--- src/rtl/fetch_stage_pkg.sv ---
// Shared constants and next-PC path selection for the instruction-fetch stage.
package fetch_stage_pkg;

    localparam int unsigned PC_W    = 8;
    localparam int unsigned INSTR_W = 32;
    localparam int unsigned CNT_W   = 16;
    localparam int unsigned PC_STEP = 4;

    localparam logic [INSTR_W-1:0] NOP_INSTR = 32'h0000_0000;

    // Which update the PC and IF/ID register take on the coming edge.
    typedef enum logic [1:0] {
        PC_HOLD     = 2'd0,
        PC_SEQ      = 2'd1,
        PC_REDIRECT = 2'd2
    } pc_sel_e;

    // Priority: redirect beats stall beats sequential fetch.
    function automatic pc_sel_e pc_select(input logic redirect_valid, input logic stall);
        pc_sel_e sel;
        sel = PC_SEQ;
        if (redirect_valid) begin
            sel = PC_REDIRECT;
        end else if (stall) begin
            sel = PC_HOLD;
        end
        return sel;
    endfunction

endpackage

--- src/rtl/fetch_stage_if.sv ---
// Fetch-address / instruction-word bus between the fetch stage and InstructionMemory.
interface fetch_stage_if #(
    parameter int unsigned PC_W    = 8,
    parameter int unsigned INSTR_W = 32
);
    logic [PC_W-1:0]    imem_pc;
    logic [INSTR_W-1:0] imem_instruct;

    modport master (output imem_pc, input imem_instruct);
    modport slave  (input imem_pc, output imem_instruct);
endinterface

--- src/rtl/fetch_stage_program_counter.sv ---
// Program counter register with redirect / hold / sequential next-PC select.
module program_counter
    import fetch_stage_pkg::*;
#(
    parameter int unsigned     PC_W     = fetch_stage_pkg::PC_W,
    parameter logic [PC_W-1:0] RESET_PC = '0
) (
    input  logic            clk,
    input  logic            rst,
    input  logic            stall,
    input  logic            redirect_valid,
    input  logic [PC_W-1:0] redirect_target,
    output logic [PC_W-1:0] pc,
    output logic            misalign
);

    logic [PC_W-1:0] pc_q, pc_d;
    logic            misalign_q, misalign_d;
    pc_sel_e         sel_c;

    // Next-PC select; redirect targets are forced to word alignment.
    always_comb begin
        pc_d       = pc_q;
        misalign_d = 1'b0;
        sel_c      = pc_select(redirect_valid, stall);
        case (sel_c)
            PC_REDIRECT: begin
                pc_d       = {redirect_target[PC_W-1:2], 2'b00};
                misalign_d = |redirect_target[1:0];
            end
            PC_SEQ:  pc_d = pc_q + PC_W'(PC_STEP);
            default: pc_d = pc_q;
        endcase
    end

    // PC and misalign pulse registers.
    always_ff @(posedge clk) begin
        if (rst) begin
            pc_q       <= RESET_PC;
            misalign_q <= 1'b0;
        end else begin
            pc_q       <= pc_d;
            misalign_q <= misalign_d;
        end
    end

    assign pc       = pc_q;
    assign misalign = misalign_q;

endmodule

--- src/rtl/fetch_stage.sv ---
// MIPS instruction-fetch stage: PC, IF/ID pipeline register and delivered-instruction counter.
module fetch_stage
    import fetch_stage_pkg::*;
#(
    parameter int unsigned     PC_W     = fetch_stage_pkg::PC_W,
    parameter int unsigned     INSTR_W  = fetch_stage_pkg::INSTR_W,
    parameter logic [PC_W-1:0] RESET_PC = '0,
    parameter int unsigned     CNT_W    = fetch_stage_pkg::CNT_W
) (
    input  logic               clk,
    input  logic               rst,
    fetch_stage_if.master      imem,
    input  logic               stall,
    input  logic               redirect_valid,
    input  logic [PC_W-1:0]    redirect_target,
    output logic               ifid_valid,
    output logic [INSTR_W-1:0] ifid_instr,
    output logic [PC_W-1:0]    ifid_pc,
    output logic [PC_W-1:0]    ifid_pc_plus4,
    output logic               misalign,
    output logic [CNT_W-1:0]   fetch_count
);

    logic [PC_W-1:0]    pc;
    logic               ifid_valid_q, ifid_valid_d;
    logic [INSTR_W-1:0] ifid_instr_q, ifid_instr_d;
    logic [PC_W-1:0]    ifid_pc_q, ifid_pc_d;
    logic [PC_W-1:0]    ifid_pc_plus4_q, ifid_pc_plus4_d;
    logic [CNT_W-1:0]   fetch_count_q, fetch_count_d;
    pc_sel_e            sel_c;

    program_counter #(
        .PC_W     (PC_W),
        .RESET_PC (RESET_PC)
    ) u_pc (
        .clk             (clk),
        .rst             (rst),
        .stall           (stall),
        .redirect_valid  (redirect_valid),
        .redirect_target (redirect_target),
        .pc              (pc),
        .misalign        (misalign)
    );

    assign imem.imem_pc = pc;

    // IF/ID load, flush on redirect (pc fields kept), hold on stall; saturating delivery count.
    always_comb begin
        ifid_valid_d    = ifid_valid_q;
        ifid_instr_d    = ifid_instr_q;
        ifid_pc_d       = ifid_pc_q;
        ifid_pc_plus4_d = ifid_pc_plus4_q;
        fetch_count_d   = fetch_count_q;
        sel_c           = pc_select(redirect_valid, stall);
        case (sel_c)
            PC_REDIRECT: begin
                ifid_valid_d = 1'b0;
                ifid_instr_d = INSTR_W'(NOP_INSTR);
            end
            PC_SEQ: begin
                ifid_valid_d    = 1'b1;
                ifid_instr_d    = imem.imem_instruct;
                ifid_pc_d       = pc;
                ifid_pc_plus4_d = pc + PC_W'(PC_STEP);
                if (fetch_count_q != {CNT_W{1'b1}}) begin
                    fetch_count_d = fetch_count_q + CNT_W'(1);
                end
            end
            default: ;
        endcase
    end

    // IF/ID pipeline register and counter.
    always_ff @(posedge clk) begin
        if (rst) begin
            ifid_valid_q    <= 1'b0;
            ifid_instr_q    <= INSTR_W'(NOP_INSTR);
            ifid_pc_q       <= '0;
            ifid_pc_plus4_q <= '0;
            fetch_count_q   <= '0;
        end else begin
            ifid_valid_q    <= ifid_valid_d;
            ifid_instr_q    <= ifid_instr_d;
            ifid_pc_q       <= ifid_pc_d;
            ifid_pc_plus4_q <= ifid_pc_plus4_d;
            fetch_count_q   <= fetch_count_d;
        end
    end

    assign ifid_valid    = ifid_valid_q;
    assign ifid_instr    = ifid_instr_q;
    assign ifid_pc       = ifid_pc_q;
    assign ifid_pc_plus4 = ifid_pc_plus4_q;
    assign fetch_count   = fetch_count_q;

endmodule

--- src/flat_wrapper.sv ---
// flat-port wrapper written by rule: the top's interface ports become plain ports
module fetch_stage_flat import fetch_stage_pkg::*;
#(
    parameter int unsigned     PC_W     = fetch_stage_pkg::PC_W,
    parameter int unsigned     INSTR_W  = fetch_stage_pkg::INSTR_W,
    parameter logic [PC_W-1:0] RESET_PC = '0,
    parameter int unsigned     CNT_W    = fetch_stage_pkg::CNT_W
)
  (clk, rst, stall, redirect_valid, redirect_target, ifid_valid, ifid_instr, ifid_pc, ifid_pc_plus4, misalign, fetch_count, imem_imem_pc, imem_imem_instruct);
  fetch_stage_if #(.PC_W(PC_W), .INSTR_W(INSTR_W)) imem_i ();
  input  logic clk;
  input  logic rst;
  input  logic stall;
  input  logic redirect_valid;
  input  logic [PC_W-1:0] redirect_target;
  output logic ifid_valid;
  output logic [INSTR_W-1:0] ifid_instr;
  output logic [PC_W-1:0] ifid_pc;
  output logic [PC_W-1:0] ifid_pc_plus4;
  output logic misalign;
  output logic [CNT_W-1:0] fetch_count;
  output wire logic [$bits(imem_i.imem_pc)-1:0] imem_imem_pc;
  input wire logic [$bits(imem_i.imem_instruct)-1:0] imem_imem_instruct;
  assign imem_imem_pc = imem_i.imem_pc;
  assign imem_i.imem_instruct = imem_imem_instruct;
  fetch_stage #(.PC_W(PC_W), .INSTR_W(INSTR_W), .RESET_PC(RESET_PC), .CNT_W(CNT_W)) u_core (.clk(clk), .rst(rst), .imem(imem_i), .stall(stall), .redirect_valid(redirect_valid), .redirect_target(redirect_target), .ifid_valid(ifid_valid), .ifid_instr(ifid_instr), .ifid_pc(ifid_pc), .ifid_pc_plus4(ifid_pc_plus4), .misalign(misalign), .fetch_count(fetch_count));
endmodule
--- config.mk ---
export PLATFORM = asap7
export DESIGN_NAME = fetch_stage_flat
export DESIGN_NICKNAME = d
export VERILOG_FILES = /design/src/rtl/fetch_stage_pkg.sv /design/src/rtl/fetch_stage_if.sv /design/src/rtl/fetch_stage_program_counter.sv /design/src/rtl/fetch_stage.sv /design/src/flat_wrapper.sv
export SDC_FILE = /design/constraint.sdc
export NUM_CORES = 1
export LEC_CHECK = 0
export ABC_AREA = 1
export ABC_CLOCK_PERIOD_IN_PS = 155
export BUFFER_PORTS_ARGS = -buffer_cell BUFx2_ASAP7_75t_R
export CAP_MARGIN = 20
export CORE_ASPECT_RATIO = 1.4
export CORE_MARGIN = 1.2
export CORE_UTILIZATION = 47
export CORNER = BC
export DETAILED_ROUTE_END_ITERATION = 16
export PLACE_DENSITY = 0.77
export SLEW_MARGIN = 15
export SYNTH_ARGS = -nofsm -noshare
export SYNTH_HDL_FRONTEND = slang
export SYNTH_SLANG_ARGS = --single-unit
--- constraint.sdc ---
# times in ps, capacitances in fF
create_clock -name clk -period 155 [get_ports clk]
set_input_delay 23.25 -clock clk [delete_from_list [all_inputs] [get_ports clk]]
set_output_delay 23.25 -clock clk [all_outputs]
set_load 2 [all_outputs]
-- Word level (Yosys, flattened, before mapping)
Index checks and enable logic that the tools add are counted.
- register bits after elaboration: 74
- output and inout port bits: 74
- logic and storage cells: 22
- bits of input ports: 44
- muxes and demuxes: 5
- equal/unequal tests: 3
- add/sub/neg operators: 2
- reduce and logical (&&, ||, !) cells: 4
- bitwise logic cells: 1
- operators by type and width (cell ; number):
    32-bit case mux with 2 select lines ; 1
    16-bit by 1-bit adder with 16-bit output, second input constant ; 1
    16-bit inequality test, second input constant ; 1
    8-bit case mux with 2 select lines ; 1
    8-bit by 3-bit adder with 8-bit output, second input constant ; 1
    2-bit OR reduction ; 2
    2-bit by 1-bit equality test with 1-bit output, second input constant ; 1
    2-bit equality test, second input constant ; 1
    2-bit two-way mux ; 1
    1-bit case mux with 2 select lines ; 1
    2-bit AND reduction ; 1
    2-bit nonzero test ; 1
    1-bit two-way mux ; 1
    1-bit NOT ; 1

-- Logic depth before layout (Yosys ltp)
Gate-level depths: netlist of the first run.
- word-level depth: 5
- gate-level depth with buffers: 8
- depth with buffers taken out: 8

-- Cells and area by module
From an unflattened synthesis of the first run, not the netlist that was laid out.
- cell total of the unflattened synthesis: 411
- area, all modules: 51.322 sq um
- by module, submodules not included (module ; area each (sq um) ; instances ; cells each ; sequential area each (sq um)):
    fetch_stage ; 44.542 ; 1 ; 355 ; 18.371
    program_counter ; 6.780 ; 1 ; 56 ; 2.041

-- Worst setup path before layout of the first run
No wires, ideal clock.
- path type: reg2reg
- start point: reg u_core.fetch_count_q[12] (netlist: u_core.fetch_count[12])
- end point: reg u_core.fetch_count_q[10] (netlist: u_core.fetch_count[10])
- path buffers: 0
- arrival time: 162.5 ps
- required time: 139.6 ps
- library setup time: 15.4 ps
- stages on the path, launching flop included: 8
- slack: -22.9 ps
- cell sequence: DFFHQNx1 -> NOR2x1 -> NAND2x1 -> NOR2x1 -> NAND2x1 -> NAND2x1 -> AND2x2 -> NOR2x1
- cells in the longest elaborated chain, start to end: 2
- RTL lines (item ; line ; source):
    start: declaration ; fetch_stage.sv:29 ; logic [CNT_W-1:0] fetch_count_q, fetch_count_d;
    start signal: assignment ; fetch_stage.sv:86 ; fetch_count_q <= fetch_count_d;
    16-bit inequality test ; fetch_stage.sv:65 ; if (fetch_count_q != {CNT_W{1'b1}}) begin
    2-bit AND reduction (no line) ; -- ;
No other way between the ends.
A chain may end at the register's enable or synchronous reset.

-- Final worst setup path of the first run
- start point: reg u_core.fetch_count_q[2] (netlist: u_core.fetch_count[2])
- end point: reg u_core.fetch_count_q[6] (netlist: u_core.fetch_count[6])
- cells in the longest elaborated chain, start to end: 2
- elaborated cells between the ends (all ways): 3
- RTL lines (item):
    branches (longest 2 deep; another with 16-bit by 1-bit adder with 16-bit output)
Parallel ways; which one is timed is not known.

==> results of run 1 <==
## Yosys cell counts
cell / instances
INVx1: 74
TIELOx1: 1
OAI21x1: 10
DFFHQNx1: 68
AND4x1: 1
NOR2x1: 30
NAND2x1: 40
BUFx4f: 1
AOI221x1: 1
OA211x2: 3
NAND2x2: 1
NOR2x2: 3
XOR2x2: 4
AND2x2: 40
AO21x1: 6
NOR3x1: 3
AOI211x1: 1
AOI21x1: 31
AO22x1: 32
BUFx6f: 1
INVx2: 2
NAND3x1: 2
OA21x2: 12
BUFx2: 22
AND3x1: 2
AOI22x1: 3
## final cells by class
| type | instances | area [um^2] | share of cell area |
|---|---|---|---|
| Inverter | 76 | 3.78 | 0.0529 |
| Tie cell | 6 | 0.262 | 0.00367 |
| Sequential cell | 68 | 19.8 | 0.278 |
| Tap cell | 88 | 2.57 | 0.0359 |
| Timing Repair Buffer | 211 | 18.2 | 0.255 |
| Clock buffer | 16 | 2.52 | 0.0353 |
| Multi-Input combinational cell | 225 | 24.2 | 0.340 |
## repair_timing
action	4_1_cts	5_1_grt
setup buffers	14	29
pin swaps	13	6
endpoints found under the hold margin	7	1
hold buffers	8	1
resized for setup	30	37
endpoints found under the setup margin	29	38
## sequential cells by signal (all words and copies together) (netlist names)
| register | count |
|---|---|
| u_core.fetch_count | 16 |
| u_core.ifid_instr | 32 |
| u_core.ifid_pc | 6 |
| u_core.ifid_pc_plus4 | 6 |
| u_core.ifid_valid | 1 |
| u_core.u_pc.misalign | 1 |
| u_core.u_pc.pc | 6 |
## cell families after synthesis
kind of cell	count (synthesis)
AO/OA/AOI/OAI	99
XOR/XNOR	4
buffers and inverters	100
flip-flops	68
other	1
AND/OR/NAND/NOR	122
## worst min-delay path, cell delays in order
cell	delay, ps
BUFx2	10
BUFx2	13
AOI22x1	8
AOI21x1	6
## worst paths after layout
kind	cells after the start	end	start	slack, ps
max	8	u_core.fetch_count[6]	u_core.fetch_count[2]	-8
min	4	u_core.u_pc.pc[2]	redirect_target[2]	2
max reg2reg	8	u_core.fetch_count[6]	u_core.fetch_count[2]	-8
min reg2reg	2	u_core.u_pc.pc[6]	u_core.u_pc.pc[6]	49
## layer usage
metal	vias up	track usage	routed length, um
M1	1633	-	-
M2	2055	0.173	418
M3	212	0.174	568
M4	57	0.0295	95
M5	0	0.0303	44
M6	0	0	0
M7	-	0	0
## stage by stage
stage,cells,TNS (ps)
floorplan,399,-191
global placement,623,-37.2
detailed placement,623,-74.3
CTS,660,-51.3
global route,690,-170
finish,690,-69.3
## report_power, final
part | switching (W) | total, W | internal [W]
Clock | 0.000241 | 0.000669 | 0.000427
Combinational | 0.000110 | 0.000219 | 0.000109
Sequential | 0.00000891 | 0.000695 | 0.000686
Total | 0.000360 | 0.00158 | 0.00122
==> impl_metrics.toml, run 1 <==
[outcome]
status = "complete, but fails checks"
violations = "negative setup slack"

[synthesis]
synth.area.top_cells = "DFFHQNx1 (41%), AO22x1 (8.6%), AOI21x1 (7.4%)"
synth_top_cell_by_area = "DFFHQNx1"
ys_seq_area_frac = 0.405
synth-adder-area-share = 0
synth-simple-area-share = 0.231
synthXorXnorAreaFrac = 0.0131
synth_compound_area_frac = 0.243
synth.top_cell.area_share = 0.405
syn_inst = 394
yosysUniqueCellTypes = 26
synth_area_per_cell_um2 = 0.124
ys_warn_count = 1
synth_comb_area_leader = "compound AO/OA/AOI/OAI gates"
syn-cell-area_um2 = 48.9
ys_seq_elements = 68

[worst_setup_path]
cp_num_buf_inv = 2
path_cells = "NOR2x1 > NAND2x2 > NOR2x2 > BUFx6f > NAND2x2 > BUFx6f > AOI21x1 > AOI211x1"
critPathTopFamily = "simple AND/OR/NAND/NOR gates"
end_kind = "register"
critPathLaunchType = "register"
crit_fanout = 4
required_ps = 189
criticalPathCategory = "register to register"
cpPeakStageDelay_ps = 44
arrival_ps = 197
slowest_stage = "DFFHQNx1"

[pwr]
vdd_ir_drop_max_uv = 8510
p_per_area_nw_per_um2 = 22200
power_w = 0.00158
p_leak_nw = 49.5

[floorplan]
die_h_um = 14.5
ios = 118
die-area_um2 = 159
start_util = 0.483
core_area_um2 = 101
num_rows = 44
die_w_um = 11.0

[detailed_routing]
drc = 0
wl_mm = 1.13
vias = 3957
wl_per_cell_um = 1.63
firstDrtPassIters = 3
first_iter_violations = 72
drt.antenna.violating_nets = 0
routed_via_density = 5.73

[grt]
grt.total_usage = 0.0839
grt_pass1_vias = 3817
grt_pass1_wl_mm = 1.73
overflow = 0
grt_max_degree = 41

[timing]
clock.fmax_ghz = 6.15
whs_ps = 1.95
final.setup_skew_ps = 3.32
final.min_clock_period_ps = 163
worst_slew_pin_slew_ps = 70.8
fin_crit_sh = 1.05
finalWorstSetupSlack_ps = -7.63
setup_viol = 16
rsz0062_at_grt = "yes"
max_slew_margin = 0.779
maxSlewViolCount = 0
finalHoldViolCount = 0

[clock_network]
htree_levels = 3
cts_buffer_depth = 2
root_buffer = "BUFx4"
clkLatencyLatePin_ps = 47
clk_pin_slew_ps = 18
cts_buffers = 9
cts.sinks = 68
cts_tree = "done"

[layout]
fillers = 533
final_common_cell = "BUFx2"
drive_gt1_frac = 0.530
fin_util = 0.705
antennaDiodeCount = 0
final_cell_mix = "BUFx2 (104), BUFx3 (87), DFFHQNx1 (67)"
final_cell_area_um2 = 71.4
area_growth_pct = 46.0
nets = 641

[job]
max_cap_violations = 0

[place]
dpl_cell_area_um2 = 62.8
dp_slack_ps = -7.84
portBuffers = 111
routabilityCongestion = 0.542
dp_hpwl_um = 841

[worst_hold_path]
min_path_type = "primary input to register"
(Power assumes the default switching activity.)
==> run 2: changes to the inputs <==
--- a/config.mk
+++ b/config.mk
@@ -6,15 +6,15 @@
 export NUM_CORES = 1
 export LEC_CHECK = 0
 export ABC_AREA = 1
-export ABC_CLOCK_PERIOD_IN_PS = 155
+export ABC_CLOCK_PERIOD_IN_PS = 180
 export BUFFER_PORTS_ARGS = -buffer_cell BUFx2_ASAP7_75t_R
 export CAP_MARGIN = 20
 export CORE_ASPECT_RATIO = 1.4
 export CORE_MARGIN = 1.2
-export CORE_UTILIZATION = 47
+export CORE_UTILIZATION = 53
 export CORNER = BC
 export DETAILED_ROUTE_END_ITERATION = 16
-export PLACE_DENSITY = 0.77
+export PLACE_DENSITY = 0.82
 export SLEW_MARGIN = 15
 export SYNTH_ARGS = -nofsm -noshare
 export SYNTH_HDL_FRONTEND = slang
==> constraint.sdc (replaced) <==
# times in ps, capacitances in fF
create_clock -name clk -period 180 [get_ports clk]
set_input_delay 27 -clock clk [delete_from_list [all_inputs] [get_ports clk]]
set_output_delay 27 -clock clk [all_outputs]
set_load 2 [all_outputs]
==> run 2 against run 1 <==
Effect of this change: the run now ends clean; sequential cell count unchanged; global-route usage increased by 0.32 points; setup slack improved by 13 ps; clock skew about the same.
==> impl_metrics.toml, run 2 (synthesis results as in run 1) <==
[layout]
drive_gt1_frac = 0.422
final_common_cell = "BUFx2"
finalNonFillerCells = 618
regArea_um2 = 19.8
fin_util = 0.710
antennaDiodeCount = 0
multi_input_area_um2 = 23.8
final_cell_mix = "BUFx2 (119), INVx1 (74), DFFHQNx1 (68)"
largest_reg_flops = 32
area_growth_pct = 29.4
nets = 575
fillers = 489

[job]
max_cap_violations = 0

[clock_network]
cts_resized = 0
cts_tree = "done"
htree_levels = 3
cts_buffers = 9
clk_pin_slew_ps = 18
clkLatencyLatePin_ps = 47
root_buffer = "BUFx4"
cts.sinks = 68
cts_buffer_depth = 2

[timing]
finalWorstSetupSlack_ps = 5.72
final.setup_skew_ps = 3.35
fin_tns_setup_ps = 0
finalHoldViolCount = 0
max_slew_margin = 0.769
setup_viol = 0
maxSlewViolCount = 0
rsz0062_at_grt = "no"
final.min_clock_period_ps = 174
clock.fmax_ghz = 5.74
fin_crit_sh = 0.968
worst_slew_pin_slew_ps = 73.8

[floorplan]
die_h_um = 13.8
num_rows = 41
die-area_um2 = 145
core_area_um2 = 89.1
start_util = 0.549
ios = 118
die_w_um = 10.5

[worst_setup_path]
cp_num_buf_inv = 1
cpPeakStageDelay_ps = 49
critPathTopFamily = "flip-flops"
arrival_ps = 208
critPathLaunchType = "register"
end_kind = "register"
criticalPathCategory = "register to register"
crit_fanout = 10
slowest_stage = "DFFHQNx1"
required_ps = 214
path_cells = "NOR2x2 > NAND2x2 > NOR2x2 > AOI21x1 > BUFx6f > OAI21x1 > AOI21x1"

[outcome]
status = "completed"

[grt]
grt_pass1_wl_mm = 1.64
global_route.usage.m3 = 0.174
overflow = 0
grt_max_degree = 42
grt.total_usage = 0.0871
use_m2 = 0.184
grt_pass1_vias = 3552
gr-usage-m4 = 0.0301
grt_most_used_layer = "M2"

[pwr]
p_per_area_nw_per_um2 = 21300
vdd_ir_drop_max_uv = 8360
p_leak_nw = 38.4

[detailed_routing]
routed_via_density = 5.94
wl_per_cell_um = 1.65
vias = 3671
wl_mm = 1.02
first_iter_violations = 53
drc = 0
drt.antenna.violating_nets = 0
firstDrtPassIters = 3

[place]
dp_hpwl_um = 805
portBuffers = 111
dp_slack_ps = 5.23
place_inst = 592
routabilityCongestion = 0.533

[worst_hold_path]
min_path_type = "primary input to register"
[run 2: changes by cell type in the layout (fill, tap and decap cells not counted), moves of 4 or more]
cell     previous run  this run
BUFx3              87        24
INVx1              56        74
NAND2x1            36        40
INVx3               7         1
NAND2x2             5         1
INVx2              11         2
BUFx2             104       119
BUFx6f             20         2
[run 2: final timing paths]
kind                          startpoint                      to  slack (ps)  cells after the start
hold / removal        redirect_target[5]       u_core.u_pc.pc[5]           5                      4
hold reg to reg   u_core.fetch_count[15]  u_core.fetch_count[15]          40                      1
setup / recovery   u_core.fetch_count[0]  u_core.fetch_count[11]           6                      7
setup reg to reg   u_core.fetch_count[0]  u_core.fetch_count[11]           6                      7
[run 2: worst register-to-register path, stage by stage (launching register included)]
cell and delay, ps:
DFFHQNx1 49, NOR2x2 17, NAND2x2 16, NOR2x2 16, AOI21x1 21, BUFx6f 22, OAI21x1 12, AOI21x1 9
[run 2: where the power goes]
group | switching, W | internal, W | leakage, nW
logic | 0.0000892 | 0.0000792 | 25.0
registers | 0.00000823 | 0.000591 | 11.1
clock network | 0.000219 | 0.000361 | 2.27
[run 2: layer usage]
layer | share of wire | routed length, um | up-vias
M4 | 0.099 | 101 | 66
M5 | 0.052 | 53 | 0
M7 | 0 | 0 | -
M3 | 0.49 | 495 | 214
M2 | 0.36 | 369 | 1890
M6 | 0 | 0 | 0
M1 | - | - | 1501
[run 2: repair_timing]
item,CTS,global route
hold endpoints to repair,7,0
hold buffers,8,0
endpoints found under the setup margin,0,2
setup buffers,0,2
[run 2: final cells by class]
type | count | area share
clock buffer | 14 | 0.0376
clock inverter | 2 | 0.00276
inverter | 76 | 0.0530
multi-input combinational | 225 | 0.376
sequential | 68 | 0.313
tap | 82 | 0.0378
tie | 6 | 0.00415
timing repair buffer | 145 | 0.175
[run 2: stage by stage]
step           hold WS [ps]  area (um^2)  power, W
2_1_floorplan          30.7         49.1  0.000732
3_3_place_gp           40.7         60.0  0.000780
3_5_place_dp           40.3         60.0  0.000783
4_1_cts                4.48         63.1   0.00135
5_1_grt                2.07         63.3   0.00138
6_report               5.12         63.3   0.00135
==> run 3: changes to the inputs <==
--- a/config.mk
+++ b/config.mk
@@ -5,13 +5,12 @@
 export SDC_FILE = /design/constraint.sdc
 export NUM_CORES = 1
 export LEC_CHECK = 0
-export ABC_AREA = 1
 export ABC_CLOCK_PERIOD_IN_PS = 180
 export BUFFER_PORTS_ARGS = -buffer_cell BUFx2_ASAP7_75t_R
 export CAP_MARGIN = 20
 export CORE_ASPECT_RATIO = 1.4
 export CORE_MARGIN = 1.2
-export CORE_UTILIZATION = 53
+export CORE_UTILIZATION = 52
 export CORNER = BC
 export DETAILED_ROUTE_END_ITERATION = 16
 export PLACE_DENSITY = 0.82
==> run 3 against run 2 <==
Effect of this change: the flow now finishes with violations (negative setup slack); sequential share of layout area is 1.8 points higher; combinational power is 7% higher; cell area is 5.3% lower; synthesized cell count is 1.5% lower; routed wire length is 2.7% lower; setup slack worse by 13 ps; count of clock-buffer cells in the layout is 1 higher; worst hold slack worse by 1.1 ps; core utilization is 0.67 points lower; largest cell class unchanged; highest routed layer unchanged.
==> impl_metrics.toml, run 3 <==
[layout]
drive_gt1_frac = 0.532
largest_reg_flops = 32
area_growth_pct = 29.6
antennaDiodeCount = 0
finalNonFillerCells = 612
fin_util = 0.704
final_cell_mix = "BUFx2 (119), AND2x2 (78), INVx1 (72)"
nets = 571
final_common_cell = "BUFx2"

[synthesis]
synth_top_cell_by_area = "DFFHQNx1"
syn_inst = 388
syn-cell-area_um2 = 46.2
synth_compound_area_frac = 0.149
synth-adder-area-share = 0
synth-simple-area-share = 0.282
ys_seq_area_frac = 0.429
synth.top_cell.area_share = 0.429
synthArstFlopShare = 0
synthXorXnorAreaFrac = 0.0284
ys_seq_elements = 68
yosysMostFrequentCell = "AND2x2"
ys_warn_count = 1
synth_common_cells = "AND2x2 (78), INVx1 (72), DFFHQNx1 (68)"
synthFlopType = "DFFHQNx1"
synth_area_per_cell_um2 = 0.119
synth.area.top_cells = "DFFHQNx1 (43%), AND2x2 (15%), AO21x1 (8.1%)"
synth_comb_area_leader = "simple AND/OR/NAND/NOR gates"
yosysUniqueCellTypes = 28

[place]
dp_hpwl_um = 781
portBuffers = 111
place_inst = 590
dp_slack_ps = -4.62
routabilityCongestion = 0.550

[detailed_routing]
wl_um = 992
first_iter_violations = 70
drc = 0
wl_per_cell_um = 1.62
firstDrtPassIters = 4
drt.antenna.violating_nets = 0
vias = 3542
routed_via_density = 5.79

[grt]
overflow = 0
grt_pass1_wl_mm = 1.60
grt_max_degree = 40
grt.total_usage = 0.0879
grt_pass1_vias = 3509

[clock_network]
root_buffer = "BUFx4"
cts_buffer_depth = 2
cts_buffers = 9
htree_levels = 3
clk_pin_slew_ps = 16
cts.sinks = 68
clkLatencyLatePin_ps = 46
cts_tree = "done"

[worst_setup_path]
end_kind = "register"
arrival_ps = 221
critPathLaunchType = "register"
crit_path_start = "u_core.fetch_count[4]"
crit_fanout = 5
criticalPathCategory = "register to register"
r2r_start = "u_core.fetch_count[4]"
required_ps = 214

[pwr]
vdd_ir_drop_max_uv = 5600
p_leak_nw = 40.7
p_per_area_nw_per_um2 = 19300
power_w = 0.00116

[timing]
finalHoldViolCount = 0
fin_crit_sh = 1.04
fin_tns_setup_ps = -7.54
rsz0062_at_grt = "yes"
final.min_clock_period_ps = 187
worst_slew_pin_slew_ps = 59.1
max_slew_margin = 0.815
setup_viol = 2
maxSlewViolCount = 0
clock.fmax_ghz = 5.34
finalWorstSetupSlack_ps = -7.19
final.setup_skew_ps = 2.92

[worst_hold_path]
min_path_type = "primary input to register"
min_from = "imem_imem_instruct[14]"

[outcome]
status = "complete, but fails checks"
violations = "negative setup slack"

[floorplan]
core_area_um2 = 85.1
num_rows = 40
start_util = 0.543
die-area_um2 = 141
die_h_um = 13.6
ios = 118
die_w_um = 10.4

[job]
max_cap_violations = 0
-- run 3: cell types whose count changed after synthesis, moves of 8 or more --
cell / change
AND2x2: +38
AND3x1: +8
AO21x1: +37
AO22x1: -32
AOI21x1: -30
NAND2x1: -23
NOR2x1: -25
OA211x2: +10
OAI21x1: -8
OR3x1: +8
OR4x1: +10
-- run 3: logic make-up after synthesis --
| kind of cell | Yosys count |
|---|---|
| simple gates | 144 |
| flops | 68 |
| xor+xnor | 8 |
| other cells | 1 |
| compound gates | 69 |
| buf+inv | 98 |
-- run 3: worst paths after layout --
kind                            slack [ps]                     end  cells after the start
worst max-delay path                    -7  u_core.fetch_count[11]                      5
worst min-delay path                     4   u_core.ifid_instr[14]                      3
worst max register to register          -7  u_core.fetch_count[11]                      5
worst min register to register          41       u_core.ifid_pc[2]                      1
-- run 3: through the flow --
stage	instance area [um^2]	hold slack, ps
after floorplan	46.5	36.3
after global placement	57.9	40.3
after detailed placement	57.9	40.3
after CTS	59.8	0.0838
after global routing	59.9	0.648
final	59.9	3.99
-- run 3: timing repair --
item	CTS	global route
hold buffers	3	2
pin swaps	1	0
endpoints found under the setup margin	3	3
gates resized for setup	0	0
setup buffers	1	0
endpoints found under the hold margin	7	1
-- run 3: layer usage --
metal / share of wire / GRT usage / wire length (um)
M3: 0.47 / 0.177 / 469
M5: 0.064 / 0.0395 / 63
M7: 0 / 0 / 0
M6: 0 / 0 / 0
M4: 0.091 / 0.0383 / 90
M2: 0.37 / 0.176 / 367
-- run 3: cell type report --
cell class	instances	area, um^2
well taps	80	2.33
clock inverters	1	0.0729
tie cells	6	0.262
flip-flops and latches	68	19.9
clock buffers	15	1.49
repair buffers	149	11.5
fillers	490	25.2
multi-input cells	221	21.2
inverters	72	3.15
-- run 3: worst max-delay path, stage by stage (launching register included) --
cell and delay (ps):
DFFHQNx1 40, OR5x1 42, OR3x2 33, OR3x2 29, OR2x2 19, AOI211x1 11
-- run 3: report_power, final --
part	internal [W]	total (W)	switching, W	leakage [nW]
registers	0.000591	0.000598	0.00000716	11.2
logic	0.0000946	0.000179	0.0000843	28.4
clock network	0.000183	0.000378	0.000196	1.13
